### src/rtl/hdmi_fifo_fill_ctrl.sv
// HDMI pixel fetch controller: issues raster-order pixel requests in bursts,
// captures the returned pixel one cycle later into a 2-entry output buffer and
// presents it on a valid/ready stream tagged with start-of-frame / end-of-line.
module hdmi_fifo_fill_ctrl #(
  parameter int unsigned H_ACT = 640,
  parameter int unsigned V_ACT = 480,
  parameter int unsigned BURST = 64
) (
  input  logic        rstn,
  input  logic        clk,
  input  logic        en,
  input  logic        w_half_empty,
  output logic        pix_req,
  output logic [11:0] pix_x,
  output logic [11:0] pix_y,
  input  logic [23:0] pix_rgb,
  input  logic        fifo_tready,
  output logic        fifo_tvalid,
  output logic [25:0] fifo_tdata,
  output logic [15:0] frame_cnt
);

  localparam logic [11:0] X_LAST   = 12'(H_ACT - 1);
  localparam logic [11:0] Y_LAST   = 12'(V_ACT - 1);
  localparam logic [12:0] BURST_LD = 13'(BURST);

  typedef enum logic {S_WAIT, S_BURST} state_t;

  state_t      state, state_nxt;
  logic [12:0] burst_cnt;
  logic        req_d;
  logic        sof_d;
  logic        eol_d;
  logic [25:0] buf_mem [0:1];
  logic        wr_ptr;
  logic        rd_ptr;
  logic [1:0]  occ;
  logic        push;
  logic        pop;
  logic [2:0]  pending;
  logic        credit;

  assign push        = req_d;
  assign pop         = fifo_tvalid & fifo_tready;
  assign fifo_tvalid = (occ != 2'd0);
  assign fifo_tdata  = fifo_tvalid ? buf_mem[rd_ptr] : '0;

  // Slots committed after this cycle's handshake: buffered entries minus the
  // one leaving now, plus the pixel landing now. A new request needs a free slot.
  assign pending = {1'b0, occ} - {2'b0, pop} + {2'b0, req_d};
  assign credit  = (pending < 3'd2);

  // FSM state register
  always_ff @(posedge clk or negedge rstn) begin
    if (!rstn) state <= S_WAIT;
    else       state <= state_nxt;
  end

  // Next-state and request strobe
  always_comb begin
    state_nxt = state;
    pix_req   = 1'b0;
    case (state)
      S_WAIT: begin
        if (en && w_half_empty) state_nxt = S_BURST;
      end
      S_BURST: begin
        if (credit) begin
          pix_req = 1'b1;
          if (burst_cnt == 13'd1) state_nxt = S_WAIT;
        end
      end
      default: state_nxt = S_WAIT;
    endcase
  end

  // Burst counter: loaded on burst start, one count per request
  always_ff @(posedge clk or negedge rstn) begin
    if (!rstn)                                    burst_cnt <= '0;
    else if (state == S_WAIT && state_nxt == S_BURST) burst_cnt <= BURST_LD;
    else if (pix_req)                             burst_cnt <= burst_cnt - 13'd1;
  end

  // Raster position of the next pixel to request, plus frame counter
  always_ff @(posedge clk or negedge rstn) begin
    if (!rstn) begin
      pix_x     <= '0;
      pix_y     <= '0;
      frame_cnt <= '0;
    end else if (pix_req) begin
      if (pix_x == X_LAST) begin
        pix_x <= '0;
        if (pix_y == Y_LAST) begin
          pix_y     <= '0;
          frame_cnt <= frame_cnt + 16'd1;
        end else begin
          pix_y <= pix_y + 12'd1;
        end
      end else begin
        pix_x <= pix_x + 12'd1;
      end
    end
  end

  // In-flight request and its frame markers, aligned with the returning pix_rgb
  always_ff @(posedge clk or negedge rstn) begin
    if (!rstn) begin
      req_d <= 1'b0;
      sof_d <= 1'b0;
      eol_d <= 1'b0;
    end else begin
      req_d <= pix_req;
      sof_d <= pix_req && (pix_x == '0) && (pix_y == '0);
      eol_d <= pix_req && (pix_x == X_LAST);
    end
  end

  // Two-entry output buffer
  always_ff @(posedge clk or negedge rstn) begin
    if (!rstn) begin
      for (int unsigned i = 0; i < 2; i++) buf_mem[i] <= '0;
      wr_ptr <= 1'b0;
      rd_ptr <= 1'b0;
      occ    <= '0;
    end else begin
      if (push) begin
        buf_mem[wr_ptr] <= {eol_d, sof_d, pix_rgb};
        wr_ptr          <= ~wr_ptr;
      end
      if (pop) rd_ptr <= ~rd_ptr;
      occ <= occ + {1'b0, push} - {1'b0, pop};
    end
  end

endmodule

### config.mk
export PLATFORM = asap7
export DESIGN_NAME = hdmi_fifo_fill_ctrl
export DESIGN_NICKNAME = d
export VERILOG_FILES = /design/src/rtl/hdmi_fifo_fill_ctrl.sv
export SDC_FILE = /design/constraint.sdc
export NUM_CORES = 1
export LEC_CHECK = 0
export ABC_AREA = 0
export ABC_CLOCK_PERIOD_IN_PS = 410
export BUFFER_PORTS_ARGS = -buffer_cell BUFx4_ASAP7_75t_R
export CAP_MARGIN = 20
export CORE_ASPECT_RATIO = 0.5
export CORE_MARGIN = 1
export CORE_UTILIZATION = 55
export CORNER = BC
export CTS_CLUSTER_SIZE = 16
export DETAILED_ROUTE_END_ITERATION = 10
export PLACE_DENSITY = 0.79
export SLEW_MARGIN = 20
export SYNTH_ARGS = -nofsm -noshare
export SYNTH_HDL_FRONTEND = slang
export SYNTH_SLANG_ARGS = --single-unit
### constraint.sdc
# times in ps, capacitances in fF
create_clock -name clk -period 410 [get_ports clk]
set_input_delay 0 -clock clk [delete_from_list [all_inputs] [get_ports clk]]
set_output_delay 0 -clock clk [all_outputs]
set_load 1 [all_outputs]
# After elaboration in Yosys (flattened, before gate mapping)
# Cells that the tools add are included.
# Widths: inputs -> output; s select.
# totals
register_bits	113
inputBits	29
output_inout_bits	68
elab_cells	63
# classes
add_sub_neg	8
magnitude_cmp	4
eq_ne	3
muxes	17
bitwise	6
n_reduce_logical	12
# op_table
operator	count
$mux 26	5
$bwmux 52	1
$demux 26 s1	1
$mux 13	2
$add 12x1->12 const B	2
$logic_not 12->1	2
$mux 12	2
$add 16x1->16 const B	1
$eq 13x1->1 const B	1
$sub 13x1->13 const B	1
$eq 12x10->1 const B	1
$eq 12x9->1 const B	1
$logic_and 1x1->1	6
$mux 1	5
$ge 2x2->1 const B	2
$not 1->2	2
$reduce_bool 2->1	2
$add 3x1->3	1
$lt 3x2->1 const B	1
$not 1->1	3
$reduce_and 3->1	1
$sub 2x1->3	1
$add 2x1->2	1
$lt 2x1->1 const B	1
4 further kinds	4

# Depth between registers and ports, before layout
# Gate-level depths: netlist of run 1.
# logic_depth
depth_word	9
depth_mapped	7
depth_no_buf	6

# Worst setup path after synthesis of run 1
# OpenSTA, ideal clock, no wires.
# synth_path
path_kind	reg-to-reg
from	register pix_x[1]
to	register pix_y[4]
setup_ps	15.3
arrival_time_ps	203.5
required_time_ps	394.7
setup_slack_ps	191.2
stages_incl_launch_ff	6
n_path_buf	0
cell_sequence	DFFASRHQNx1 OR5x1 OR3x1 OR4x2 OR5x1 XNOR2x1
# synth_via
elab_chain_cells	2
# synth_lines
item	line_no	source
start, declared	14	output logic [11:0] pix_x,
start signal, assigned	100	pix_x <= pix_x + 12'd1;
$eq 12x10->1	91	if (pix_x == X_LAST) begin
$reduce_and 2->1 (no source line)	-	
end signal, assigned	97	pix_y <= pix_y + 12'd1;
end, declared	15	output logic [11:0] pix_y,
# Every way passes these cells.
# A chain may end at the register's enable or synchronous reset.

# Worst setup path in the final report of run 1
# layout_path
from	register req_d, in the netlist push
to	output port pix_req
# layout_via
elab_chain_cells	4
# layout_lines
item	line_no	source
start, declared	31	logic req_d;
start signal, assigned	112	req_d <= pix_req;
$add 3x1->3	50	assign pending = {1'b0, occ} - {2'b0, pop} + {2'b0, req_d};
$lt 3x2->1	51	assign credit = (pending < 3'd2);
$mux 1	68	if (credit) begin
$mux 1	63	case (state)
end, declared	13	output logic pix_req,
# Every way passes these cells.

==> flow_metrics.env, run 1 <==
export IMPL_critPathRequiredTime_ps=410
export IMPL_ir_drop_mv=6.438
export IMPL_grt_max_degree=87
export IMPL_die_h_microns=10.75
export IMPL_rrSetupSlack_ps=165
export IMPL_dieArea_sq_um=209.5
export IMPL_max_freq_mhz=3644
export IMPL_postLayoutCoreUtil_pct=74.58
export IMPL_nets=910
export IMPL_gr_total_overflow=0
export IMPL_numClockSinks=113
export IMPL_cts_setup_buffers=0
export IMPL_gp_routability_congestion=0.5460
export IMPL_post_route_period_util_pct=66.93
export IMPL_cp_max_fo=12
export IMPL_mostFrequentLayoutCells="DFFASRHQNx1, TIEHIx1, BUFx2"
export IMPL_cts_tree="built"
export IMPL_core_area_sq_um=150.7
export IMPL_antennaDiodeCount=0
export IMPL_status="complete, no violations"
export IMPL_endpoint_kind="primary output"
export IMPL_clock_skew_ps=5.224
export IMPL_hold_viol=0
export IMPL_totalWireLength_mm=1.707
export IMPL_cts_resized=0
export IMPL_grt_util_all_layers_pct=10.26
export IMPL_portBuffers=96
export IMPL_rr_startpoint="push$_DFF_PN0_"
export IMPL_power_leakage_nw=60.16
export IMPL_powerDensity_nw_per_um2=19930
export IMPL_startpoint="push$_DFF_PN0_"
export IMPL_vias=6466
export IMPL_clk_pin_slew_ps=11
export IMPL_hp_start="pix_rgb[3]"
export IMPL_start_util_pct=55.86
export IMPL_avgSynthCellArea_sq_um=0.1490
export IMPL_cap_violations=0
export IMPL_ys_ff_latch=113
export IMPL_h_tree_depth=4
export IMPL_worstRegToRegCells=5
export IMPL_ioPinCount=97
export IMPL_final_antenna_net_count=0
export IMPL_cts_root_buf="BUFx4"
export IMPL_holdCritPathClass="in -> reg"
export IMPL_wl_per_cell_microns=1.782
export IMPL_holdPathStages=5
export IMPL_drive_gt1_share_pct=39.82
export IMPL_synth_cells=565
export IMPL_dp_hpwl_mm=1.072
export IMPL_setup_viol=0
export IMPL_syn_cell_area_sq_um=84.19
export IMPL_synth_area_top_cells="DFFASRHQNx1, XNOR2x2, AO21x1"
export IMPL_slew_limit_headroom_pct=34.83
export IMPL_drtPass1Iterations=4
export IMPL_drv_slew=0
export IMPL_area_growth_pct=33.51
export IMPL_synth_top_area_cell="DFFASRHQNx1"
export IMPL_placementRows=32
export IMPL_cts_buffers=17
export IMPL_ys_seq_area_share_pct=50.88
export IMPL_insertion_delay_ps=62
export IMPL_worst_setup_path_type="reg -> out"
export IMPL_grt_pass1_wl_mm=2.786
export IMPL_yosysTopAreaCellShare_pct=50.88
export IMPL_drtIter0Drc=220
export IMPL_clk_path_buf_depth=2
export IMPL_drt_drc_violations_left=0
export IMPL_die_width_microns=19.50
export IMPL_rsz0062_at_grt="false"
export IMPL_crit_arrival_ps=274
export IMPL_yosysUniqueCellTypes=28
export IMPL_tightest_slew_ps=208.5
export IMPL_period_minus_slack_ps=274.4
export IMPL_start_kind="flip-flop"
export IMPL_grt_pass1_vias=5978
export IMPL_setup_tns_ps=0
export IMPL_post_drt_via_cell_ratio=6.749
export IMPL_ys_warn_count=1
Yosys cell counts (all sizes together):
master     count
OAI21          8
AND3          16
OR4           17
AND5          10
TIEHI          1
BUF           25
AO21          50
XOR2           2
AOI221         1
AOI21          8
NOR2          35
AND2          31
NAND2         39
OA211         26
OR5           11
OR3           22
DFFASRHQN    113
XNOR2         37
OR2            4
INV           81
NOR3           2
AND4          11
OA21          14
AO32           1
metal layers:
layer,global-route usage (%),routed length [microns]
M2,23.09,631
M3,20.86,848
M4,2.922,165
M5,3.533,62
M6,0,0
M7,0,0
sequential cells by signal, summed over array words and instances (netlist names), 2 cells and up:
register   cells
pix_x         12
pix_y         12
frame_cnt     16
buf_mem       52
occ            2
burst_cnt     13
final timing paths:
kind	to
worst min-delay path	buf_mem[29]$_DFFE_PN0P_
worst max-delay path	pix_req
worst min register to register	buf_mem[50]$_DFFE_PN0P_
worst max register to register	frame_cnt[3]$_DFFE_PN0P_
min in group asynchronous	buf_mem[33]$_DFFE_PN0P_
max in group asynchronous	buf_mem[31]$_DFFE_PN0P_
metrics by stage:
stage               area, sq um  setup WS (ps)  hold slack [ps]  power, mW  cells
floorplan                 89.08          191.2           -16.90      1.407    677
global placement          99.19          170.1            20.94      1.656    815
detailed placement        99.19          167.2            21.12      1.664    815
CTS                       112.3          137.9           0.4004      2.238    957
global route              112.4          128.1           0.6648      2.310    958
finish                    112.4          135.6            1.404      2.240    958
where the power goes:
part	internal [mW]	switching (mW)	total (mW)	leakage, nW
clock network	0.299	0.194	0.493	4.65
registers	0.584	0.135	0.719	13.0
logic	0.605	0.423	1.03	42.5
layout make-up:
class                           instances  area, sq um
Multi-Input combinational cell        345        35.94
Inverter                               81        3.543
Clock buffer                           21        4.184
Tap cell                               64        1.866
Clock inverter                         11       0.9331
Fill cell                             757        38.30
Tie cell                              113        4.943
Sequential cell                       113        42.84
Timing Repair Buffer                  210        18.15
worst max-delay path, stage by stage, from the launching register on:
cell	delay, ps
DFFASRHQNx1	71
OA21x2	32
AO21x1	35
NAND2x1	25
INVx1	22
BUFx4	26
cells by family after synthesis:
| kind of cell | synth area share (%) |
|---|---|
| and+or+nand+nor | 22.10 |
| buffers and inverters | 6.373 |
| DFF | 50.88 |
| xor gates and xnor gates | 7.499 |
| AOI/OAI and AO/OA | 13.09 |
| other | 0.05196 |
repair_timing:
action	CTS	global route
setup endpoints to repair	0	0
hold buffers	110	1
endpoints found under the hold margin	178	2
Power figures use the tool's default switching activity.
==> run 2, diff against run 1 <==
--- a/config.mk
+++ b/config.mk
@@ -5,8 +5,8 @@
 export SDC_FILE = /design/constraint.sdc
 export NUM_CORES = 1
 export LEC_CHECK = 0
-export ABC_AREA = 0
-export ABC_CLOCK_PERIOD_IN_PS = 410
+export ABC_AREA = 1
+export ABC_CLOCK_PERIOD_IN_PS = 280
 export BUFFER_PORTS_ARGS = -buffer_cell BUFx4_ASAP7_75t_R
 export CAP_MARGIN = 20
 export CORE_ASPECT_RATIO = 0.5
@@ -15,7 +15,7 @@
 export CORNER = BC
 export CTS_CLUSTER_SIZE = 16
 export DETAILED_ROUTE_END_ITERATION = 10
-export PLACE_DENSITY = 0.79
+export PLACE_DENSITY = 0.78
 export SLEW_MARGIN = 20
 export SYNTH_ARGS = -nofsm -noshare
 export SYNTH_HDL_FRONTEND = slang
==> constraint.sdc (replaced) <==
# times in ps, capacitances in fF
create_clock -name clk -period 280 [get_ports clk]
set_input_delay 0 -clock clk [delete_from_list [all_inputs] [get_ports clk]]
set_output_delay 0 -clock clk [all_outputs]
set_load 1 [all_outputs]
==> flow_metrics.env, run 2 <==
export IMPL_status="complete, no violations"
export IMPL_syn_cell_area_sq_um=95.11
export IMPL_regToRegEndpoint="pix_x[11]$_DFFE_PN0P_"
export IMPL_period_minus_slack_ps=255.1
export IMPL_drt_m2_wl_microns=710
export IMPL_cts_tree="built"
export IMPL_max_freq_mhz=3919
export IMPL_yosysTopAreaCellShare_pct=45.04
export IMPL_start_util_pct=55.93
export IMPL_drtIter0Drc=157
export IMPL_die_h_microns=11.30
export IMPL_core_area_sq_um=170.0
export IMPL_wl_per_cell_microns=1.747
export IMPL_dpl_worst_slack_ps=25.28
export IMPL_finalNonFillerCells=1085
export IMPL_cp_cell_sequence="NAND2x2, NAND3x1, AOI21x1, XNOR2x2, NOR2x2, BUFx3, BUFx3, OAI21x1, NAND2x1"
export IMPL_clock_skew_ps=4.941
export IMPL_hp_start="en"
export IMPL_setup_tns_ps=0
export IMPL_dieArea_sq_um=232.7
export IMPL_powerDensity_nw_per_um2=28420
export IMPL_synthArstFlopShare_pct=100.0
export IMPL_mostFrequentLayoutCells="BUFx2, DFFASRHQNx1, TIEHIx1"
export IMPL_hold_viol=0
export IMPL_endpoint_kind="flip-flop"
export IMPL_dpl_instance_area_sq_um=110.8
export IMPL_area_growth_pct=32.67
export IMPL_drt_drc_violations_left=0
export IMPL_portBuffers=96
export IMPL_cts_buffers=17
export IMPL_crit_arrival_ps=302
export IMPL_ys_ff_latch=113
export IMPL_drtPass1Iterations=4
export IMPL_ys_warn_count=1
export IMPL_clk_path_buf_depth=2
export IMPL_reg_top3="buf_mem (52), frame_cnt (16), burst_cnt (13)"
export IMPL_gr_total_overflow=0
export IMPL_rrSetupSlack_ps=25
export IMPL_vias=7021
export IMPL_synth_top_area_cell="DFFASRHQNx1"
export IMPL_rsz0062_at_grt="false"
export IMPL_synth_area_top_cells="DFFASRHQNx1, NAND2x1, NOR2x1"
export IMPL_die_width_microns=20.60
export IMPL_post_drt_via_cell_ratio=6.471
export IMPL_rr_startpoint="occ[0]$_DFF_PN0_"
export IMPL_top_register="buf_mem"
export IMPL_holdPathStages=5
export IMPL_dp_hpwl_mm=1.210
export IMPL_cp_max_fo=12
export IMPL_cp_slowest_cell="DFFASRHQNx1"
export IMPL_post_route_period_util_pct=91.12
export IMPL_ys_seq_area_share_pct=45.04
export IMPL_layout_commonest_cell="BUFx2"
export IMPL_synth_top_cells_by_count="DFFASRHQNx1, NAND2x1, NOR2x1"
export IMPL_tightest_slew_ps=245.9
export IMPL_antennaDiodeCount=0
export IMPL_h_tree_depth=4
export IMPL_synth_most_common_cell="DFFASRHQNx1"
export IMPL_insertion_delay_ps=63
export IMPL_grt_util_all_layers_pct=10.56
export IMPL_cap_violations=0
export IMPL_crit_top_cell="BUFx3"
export IMPL_drv_slew=0
export IMPL_wl_m4_microns=164
export IMPL_ioPinCount=97
export IMPL_slew_limit_headroom_pct=23.14
export IMPL_fin_area_sq_um=126.2
export IMPL_drive_gt1_share_pct=34.81
export IMPL_min_to="burst_cnt[9]$_DFFE_PN0P_"
export IMPL_placementRows=34
export IMPL_grt_max_degree=64
export IMPL_setup_viol=0
export IMPL_synth_ff_type="DFFASRHQNx1"
export IMPL_cts_resized=0
export IMPL_start_kind="flip-flop"
export IMPL_wl_m3_microns=957
export IMPL_cts_root_buf="BUFx4"
export IMPL_fin_ws_ps=24.85
export IMPL_worst_setup_path_type="reg -> reg"
export IMPL_totalWireLength_mm=1.895
export IMPL_gp_routability_congestion=0.5788
export IMPL_slowest_delay_ps=59
export IMPL_grt_pass1_vias=6895
export IMPL_largest_reg_flops=52
export IMPL_final_antenna_net_count=0
export IMPL_holdCritPathClass="in -> reg"
export IMPL_numClockSinks=113
export IMPL_ir_drop_mv=11.16
export IMPL_grt_pass1_wl_mm=3.217
export IMPL_clk_pin_slew_ps=12
export IMPL_dp_cells=918
export IMPL_nets=1033
export IMPL_yosysUniqueCellTypes=31
export IMPL_worstRegToRegCells=9
export IMPL_avgSynthCellArea_sq_um=0.1448
export IMPL_critPathRequiredTime_ps=327
export IMPL_power_leakage_nw=66.81
export IMPL_synth_cells=657
-- run 2: changes by cell type in the layout (fill, tap and decap cells not counted), sizes merged, moves of 20 or more --
cell / before / now
AND2: 31 / 10
AOI21: 8 / 45
BUF: 231 / 269
NAND2: 39 / 95
NAND3: 0 / 23
NOR2: 35 / 81
OA211: 26 / 1
OAI21: 8 / 32
OR3: 22 / 2
XNOR2: 37 / 1
XOR2: 2 / 29
-- run 2: kinds of logic after synthesis --
| kind of cell | after synthesis | share of synthesized area (%) |
|---|---|---|
| AOI/OAI and AO/OA | 167 | 18.23 |
| xor gates and xnor gates | 30 | 5.059 |
| buffers and inverters | 98 | 5.718 |
| DFF | 113 | 45.04 |
| other | 1 | 0.04599 |
| and+or+nand+nor | 248 | 25.91 |
-- run 2: worst max-delay path: cells and delay by family (launching register included) --
| family | cells | cell delay, ps |
|---|---|---|
| flip-flops | 1 | 59 |
| XOR/XNOR | 1 | 41 |
| buffers and inverters | 2 | 47 |
| AND/OR/NAND/NOR | 4 | 59 |
| AO/OA/AOI/OAI | 2 | 29 |
-- run 2: how the worst max path moves through the flow --
stage	from	to	slack, ps
CTS	occ[0]$_DFF_PN0_	pix_req	25
global route	occ[0]$_DFF_PN0_	pix_req	15
floorplan	occ[0]$_DFF_PN0_	pix_x[5]$_DFFE_PN0P_	35
finish	occ[0]$_DFF_PN0_	pix_x[11]$_DFFE_PN0P_	25
global placement	occ[0]$_DFF_PN0_	burst_cnt[10]$_DFFE_PN0P_	32
detailed placement	occ[0]$_DFF_PN0_	burst_cnt[11]$_DFFE_PN0P_	25
-- run 2: cell type report --
class | count | area, sq um
multi-input cells | 445 | 46.79
fillers | 815 | 43.86
flip-flops and latches | 113 | 42.84
repair buffers | 242 | 20.86
clock buffers | 27 | 5.103
tie cells | 113 | 4.943
inverters | 72 | 3.222
well taps | 68 | 1.983
clock inverters | 5 | 0.4374
-- run 2: stage by stage --
step / util (%) / power, mW / hold WS [ps]
after floorplan: - / 2.292 / -16.90
after global placement: 65.14 / 2.642 / 21.07
after detailed placement: 65.14 / 2.659 / 21.23
after CTS: 74.21 / 3.579 / 2.296
after global routing: 74.21 / 3.701 / 2.632
final: 74.21 / 3.585 / 2.497
-- run 2: what timing repair did --
action	4_1_cts	5_1_grt
endpoints found under the setup margin	1	0
setup buffers	2	0
hold endpoints to repair	121	0
hold buffers	133	0
-- run 2: per-layer routing --
| metal | global-route usage [%] | share of wire [%] |
|---|---|---|
| M3 | 22.18 | 51 |
| M5 | 2.818 | 3.3 |
| M7 | 0 | 0 |
| M6 | 0 | 0 |
| M4 | 3.175 | 8.7 |
| M2 | 23.44 | 37 |
-- run 2: report_power, final --
group,switching (mW),internal [mW]
logic,0.863,0.910
clock network,0.272,0.512
registers,0.195,0.833
total,1.33,2.26
==> run 3, diff against run 2 <==
--- a/config.mk
+++ b/config.mk
@@ -15,7 +15,7 @@
 export CORNER = BC
 export CTS_CLUSTER_SIZE = 16
 export DETAILED_ROUTE_END_ITERATION = 10
-export PLACE_DENSITY = 0.78
+export PLACE_DENSITY_LB_ADDON = 0.05
 export SLEW_MARGIN = 20
 export SYNTH_ARGS = -nofsm -noshare
 export SYNTH_HDL_FRONTEND = slang
==> flow_metrics.env, run 3 (synthesis gave the netlist of run 2 again) <==
export IMPL_holdCritPathClass="in -> reg"
export IMPL_drtIter0Drc=146
export IMPL_drv_slew=0
export IMPL_top_register="buf_mem"
export IMPL_dp_hpwl_mm=1.220
export IMPL_post_route_period_util_pct=90.61
export IMPL_drt_drc_violations_left=0
export IMPL_drtPass1Iterations=4
export IMPL_cp_max_fo=11
export IMPL_whs_ps=5.709
export IMPL_wl_per_cell_microns=1.775
export IMPL_grt_pass1_wl_mm=3.209
export IMPL_numClockSinks=113
export IMPL_hold_viol=0
export IMPL_grt_pass1_vias=6806
export IMPL_layout_commonest_cell="BUFx2"
export IMPL_gr_total_overflow=0
export IMPL_portBuffers=96
export IMPL_setup_viol=0
export IMPL_slew_limit_headroom_pct=51.45
export IMPL_postLayoutCoreUtil_pct=74.56
export IMPL_power_leakage_nw=66.99
export IMPL_antennaDiodeCount=0
export IMPL_cts_root_buf="BUFx4"
export IMPL_vias=7078
export IMPL_cp_cell_sequence="NAND2x2, INVx5, OAI21x1, AOI21x1, XNOR2x2, NOR2x2, BUFx3, NOR2x2, NAND2x1, NAND2x1"
export IMPL_cp_top_family="simple AND/OR/NAND/NOR gates"
export IMPL_die_width_microns=20.60
export IMPL_core_area_sq_um=170.0
export IMPL_grt_util_all_layers_pct=10.58
export IMPL_dp_cells=921
export IMPL_start_util_pct=55.93
export IMPL_crit_arrival_ps=300
export IMPL_period_minus_slack_ps=253.7
export IMPL_grt_max_degree=65
export IMPL_dieArea_sq_um=232.7
export IMPL_largest_reg_flops=52
export IMPL_holdPathStages=6
export IMPL_min_to="occ[0]$_DFF_PN0_"
export IMPL_rrSetupSlack_ps=26
export IMPL_clk_pin_slew_ps=11
export IMPL_mostFrequentLayoutCells="BUFx2, DFFASRHQNx1, TIEHIx1"
export IMPL_worstRegToRegCells=10
export IMPL_cp_slowest_cell="DFFASRHQNx1"
export IMPL_finalNonFillerCells=1092
export IMPL_cp_num_buf_inv=2
export IMPL_insertion_delay_ps=62
export IMPL_cts_buffers=17
export IMPL_p_total_mw=3.477
export IMPL_h_tree_depth=4
export IMPL_tightest_slew_ps=155.3
export IMPL_start_kind="flip-flop"
export IMPL_regToRegEndpoint="burst_cnt[10]$_DFFE_PN0P_"
export IMPL_critPathRequiredTime_ps=326
export IMPL_setup_tns_ps=0
export IMPL_clk_path_buf_depth=2
export IMPL_placementRows=34
export IMPL_endpoint_kind="flip-flop"
export IMPL_cap_violations=0
export IMPL_max_freq_mhz=3942
export IMPL_drive_gt1_share_pct=35.25
export IMPL_rr_startpoint="occ[0]$_DFF_PN0_"
export IMPL_totalWireLength_mm=1.938
export IMPL_worst_setup_path_type="reg -> reg"
export IMPL_reg_top3="buf_mem (52), frame_cnt (16), burst_cnt (13)"
export IMPL_slowest_delay_ps=59
export IMPL_clock_skew_ps=4.030
export IMPL_post_drt_via_cell_ratio=6.482
export IMPL_nets=1041
export IMPL_final_antenna_net_count=0
export IMPL_gp_routability_congestion=0.5624
export IMPL_die_h_microns=11.30
export IMPL_cts_resized=0
export IMPL_cts_tree="built"
export IMPL_ioPinCount=97
export IMPL_ir_drop_mv=9.150
export IMPL_area_growth_pct=33.30
export IMPL_powerDensity_nw_per_um2=27430
export IMPL_hp_start="fifo_tready"
export IMPL_rsz0062_at_grt="false"
export IMPL_status="complete, no violations"
-- run 3: cell types whose count changed in the layout (fill, tap and decap cells not counted) --
cell	before	now
CKINVDCx5p33	0	2
BUFx3	9	13
BUFx16f	0	2
INVx5	2	7
INVx4	3	1
BUFx8	2	0
BUFx12	5	0
BUFx6f	4	3
INVx3	1	5
-- run 3: report_power, final --
part           switching [mW]  internal [mW]  leakage, nW
Clock                   0.306          0.370         4.19
Sequential              0.197          0.832         12.8
Combinational           0.860          0.913         50.0
Total                    1.36           2.11         67.0
-- run 3: final cells by class --
class | instances | area, sq um
fill | 846 | 43.26
multi-input combinational | 445 | 46.79
tap | 68 | 1.983
clock buffer | 17 | 3.368
timing repair buffer | 250 | 21.93
sequential | 113 | 42.84
inverter | 72 | 3.222
tie | 113 | 4.943
clock inverter | 14 | 1.706
-- run 3: worst register-to-register path, stage delays in order (launching register included) --
cell	delay [ps]
DFFASRHQNx1	59
NAND2x2	25
INVx5	7
OAI21x1	11
AOI21x1	14
XNOR2x2	36
NOR2x2	13
BUFx3	26
NOR2x2	26
NAND2x1	11
NAND2x1	11
-- run 3: stage by stage --
| step | area, sq um | setup slack [ps] |
|---|---|---|
| 6_report | 126.8 | 26.29 |
| 3_3_place_gp | 111.0 | 32.37 |
| 2_1_floorplan | 100.0 | 34.61 |
| 3_5_place_dp | 111.0 | 27.71 |
| 4_1_cts | 126.0 | 28.24 |
| 5_1_grt | 126.8 | 18.26 |
-- run 3: routing by layer --
layer	global-route usage [%]	vias to the layer above	wire, microns
M2	24.34	3869	729
M1	-	2726	-
M7	0	-	0
M5	2.800	0	61
M6	0	0	0
M4	2.660	79	176
M3	21.93	404	971
-- run 3: worst max path at each step --
stage	start	end	slack (ps)	cells past startpoint
5_1_grt	occ[0]$_DFF_PN0_	burst_cnt[12]$_DFFE_PN0P_	18	10
3_5_place_dp	occ[0]$_DFF_PN0_	burst_cnt[10]$_DFFE_PN0P_	28	9
6_report	occ[0]$_DFF_PN0_	burst_cnt[10]$_DFFE_PN0P_	26	10
3_3_place_gp	occ[0]$_DFF_PN0_	burst_cnt[12]$_DFFE_PN0P_	32	9
2_1_floorplan	occ[0]$_DFF_PN0_	pix_x[5]$_DFFE_PN0P_	35	9
4_1_cts	push$_DFF_PN0_	sof_d$_DFF_PN0_	28	8
-- run 3: repair_timing --
| item | in CTS | in global routing |
|---|---|---|
| endpoints found under the setup margin | 1 | 0 |
| hold buffers | 134 | 2 |
| setup buffers | 2 | 0 |
| endpoints found under the hold margin | 124 | 3 |
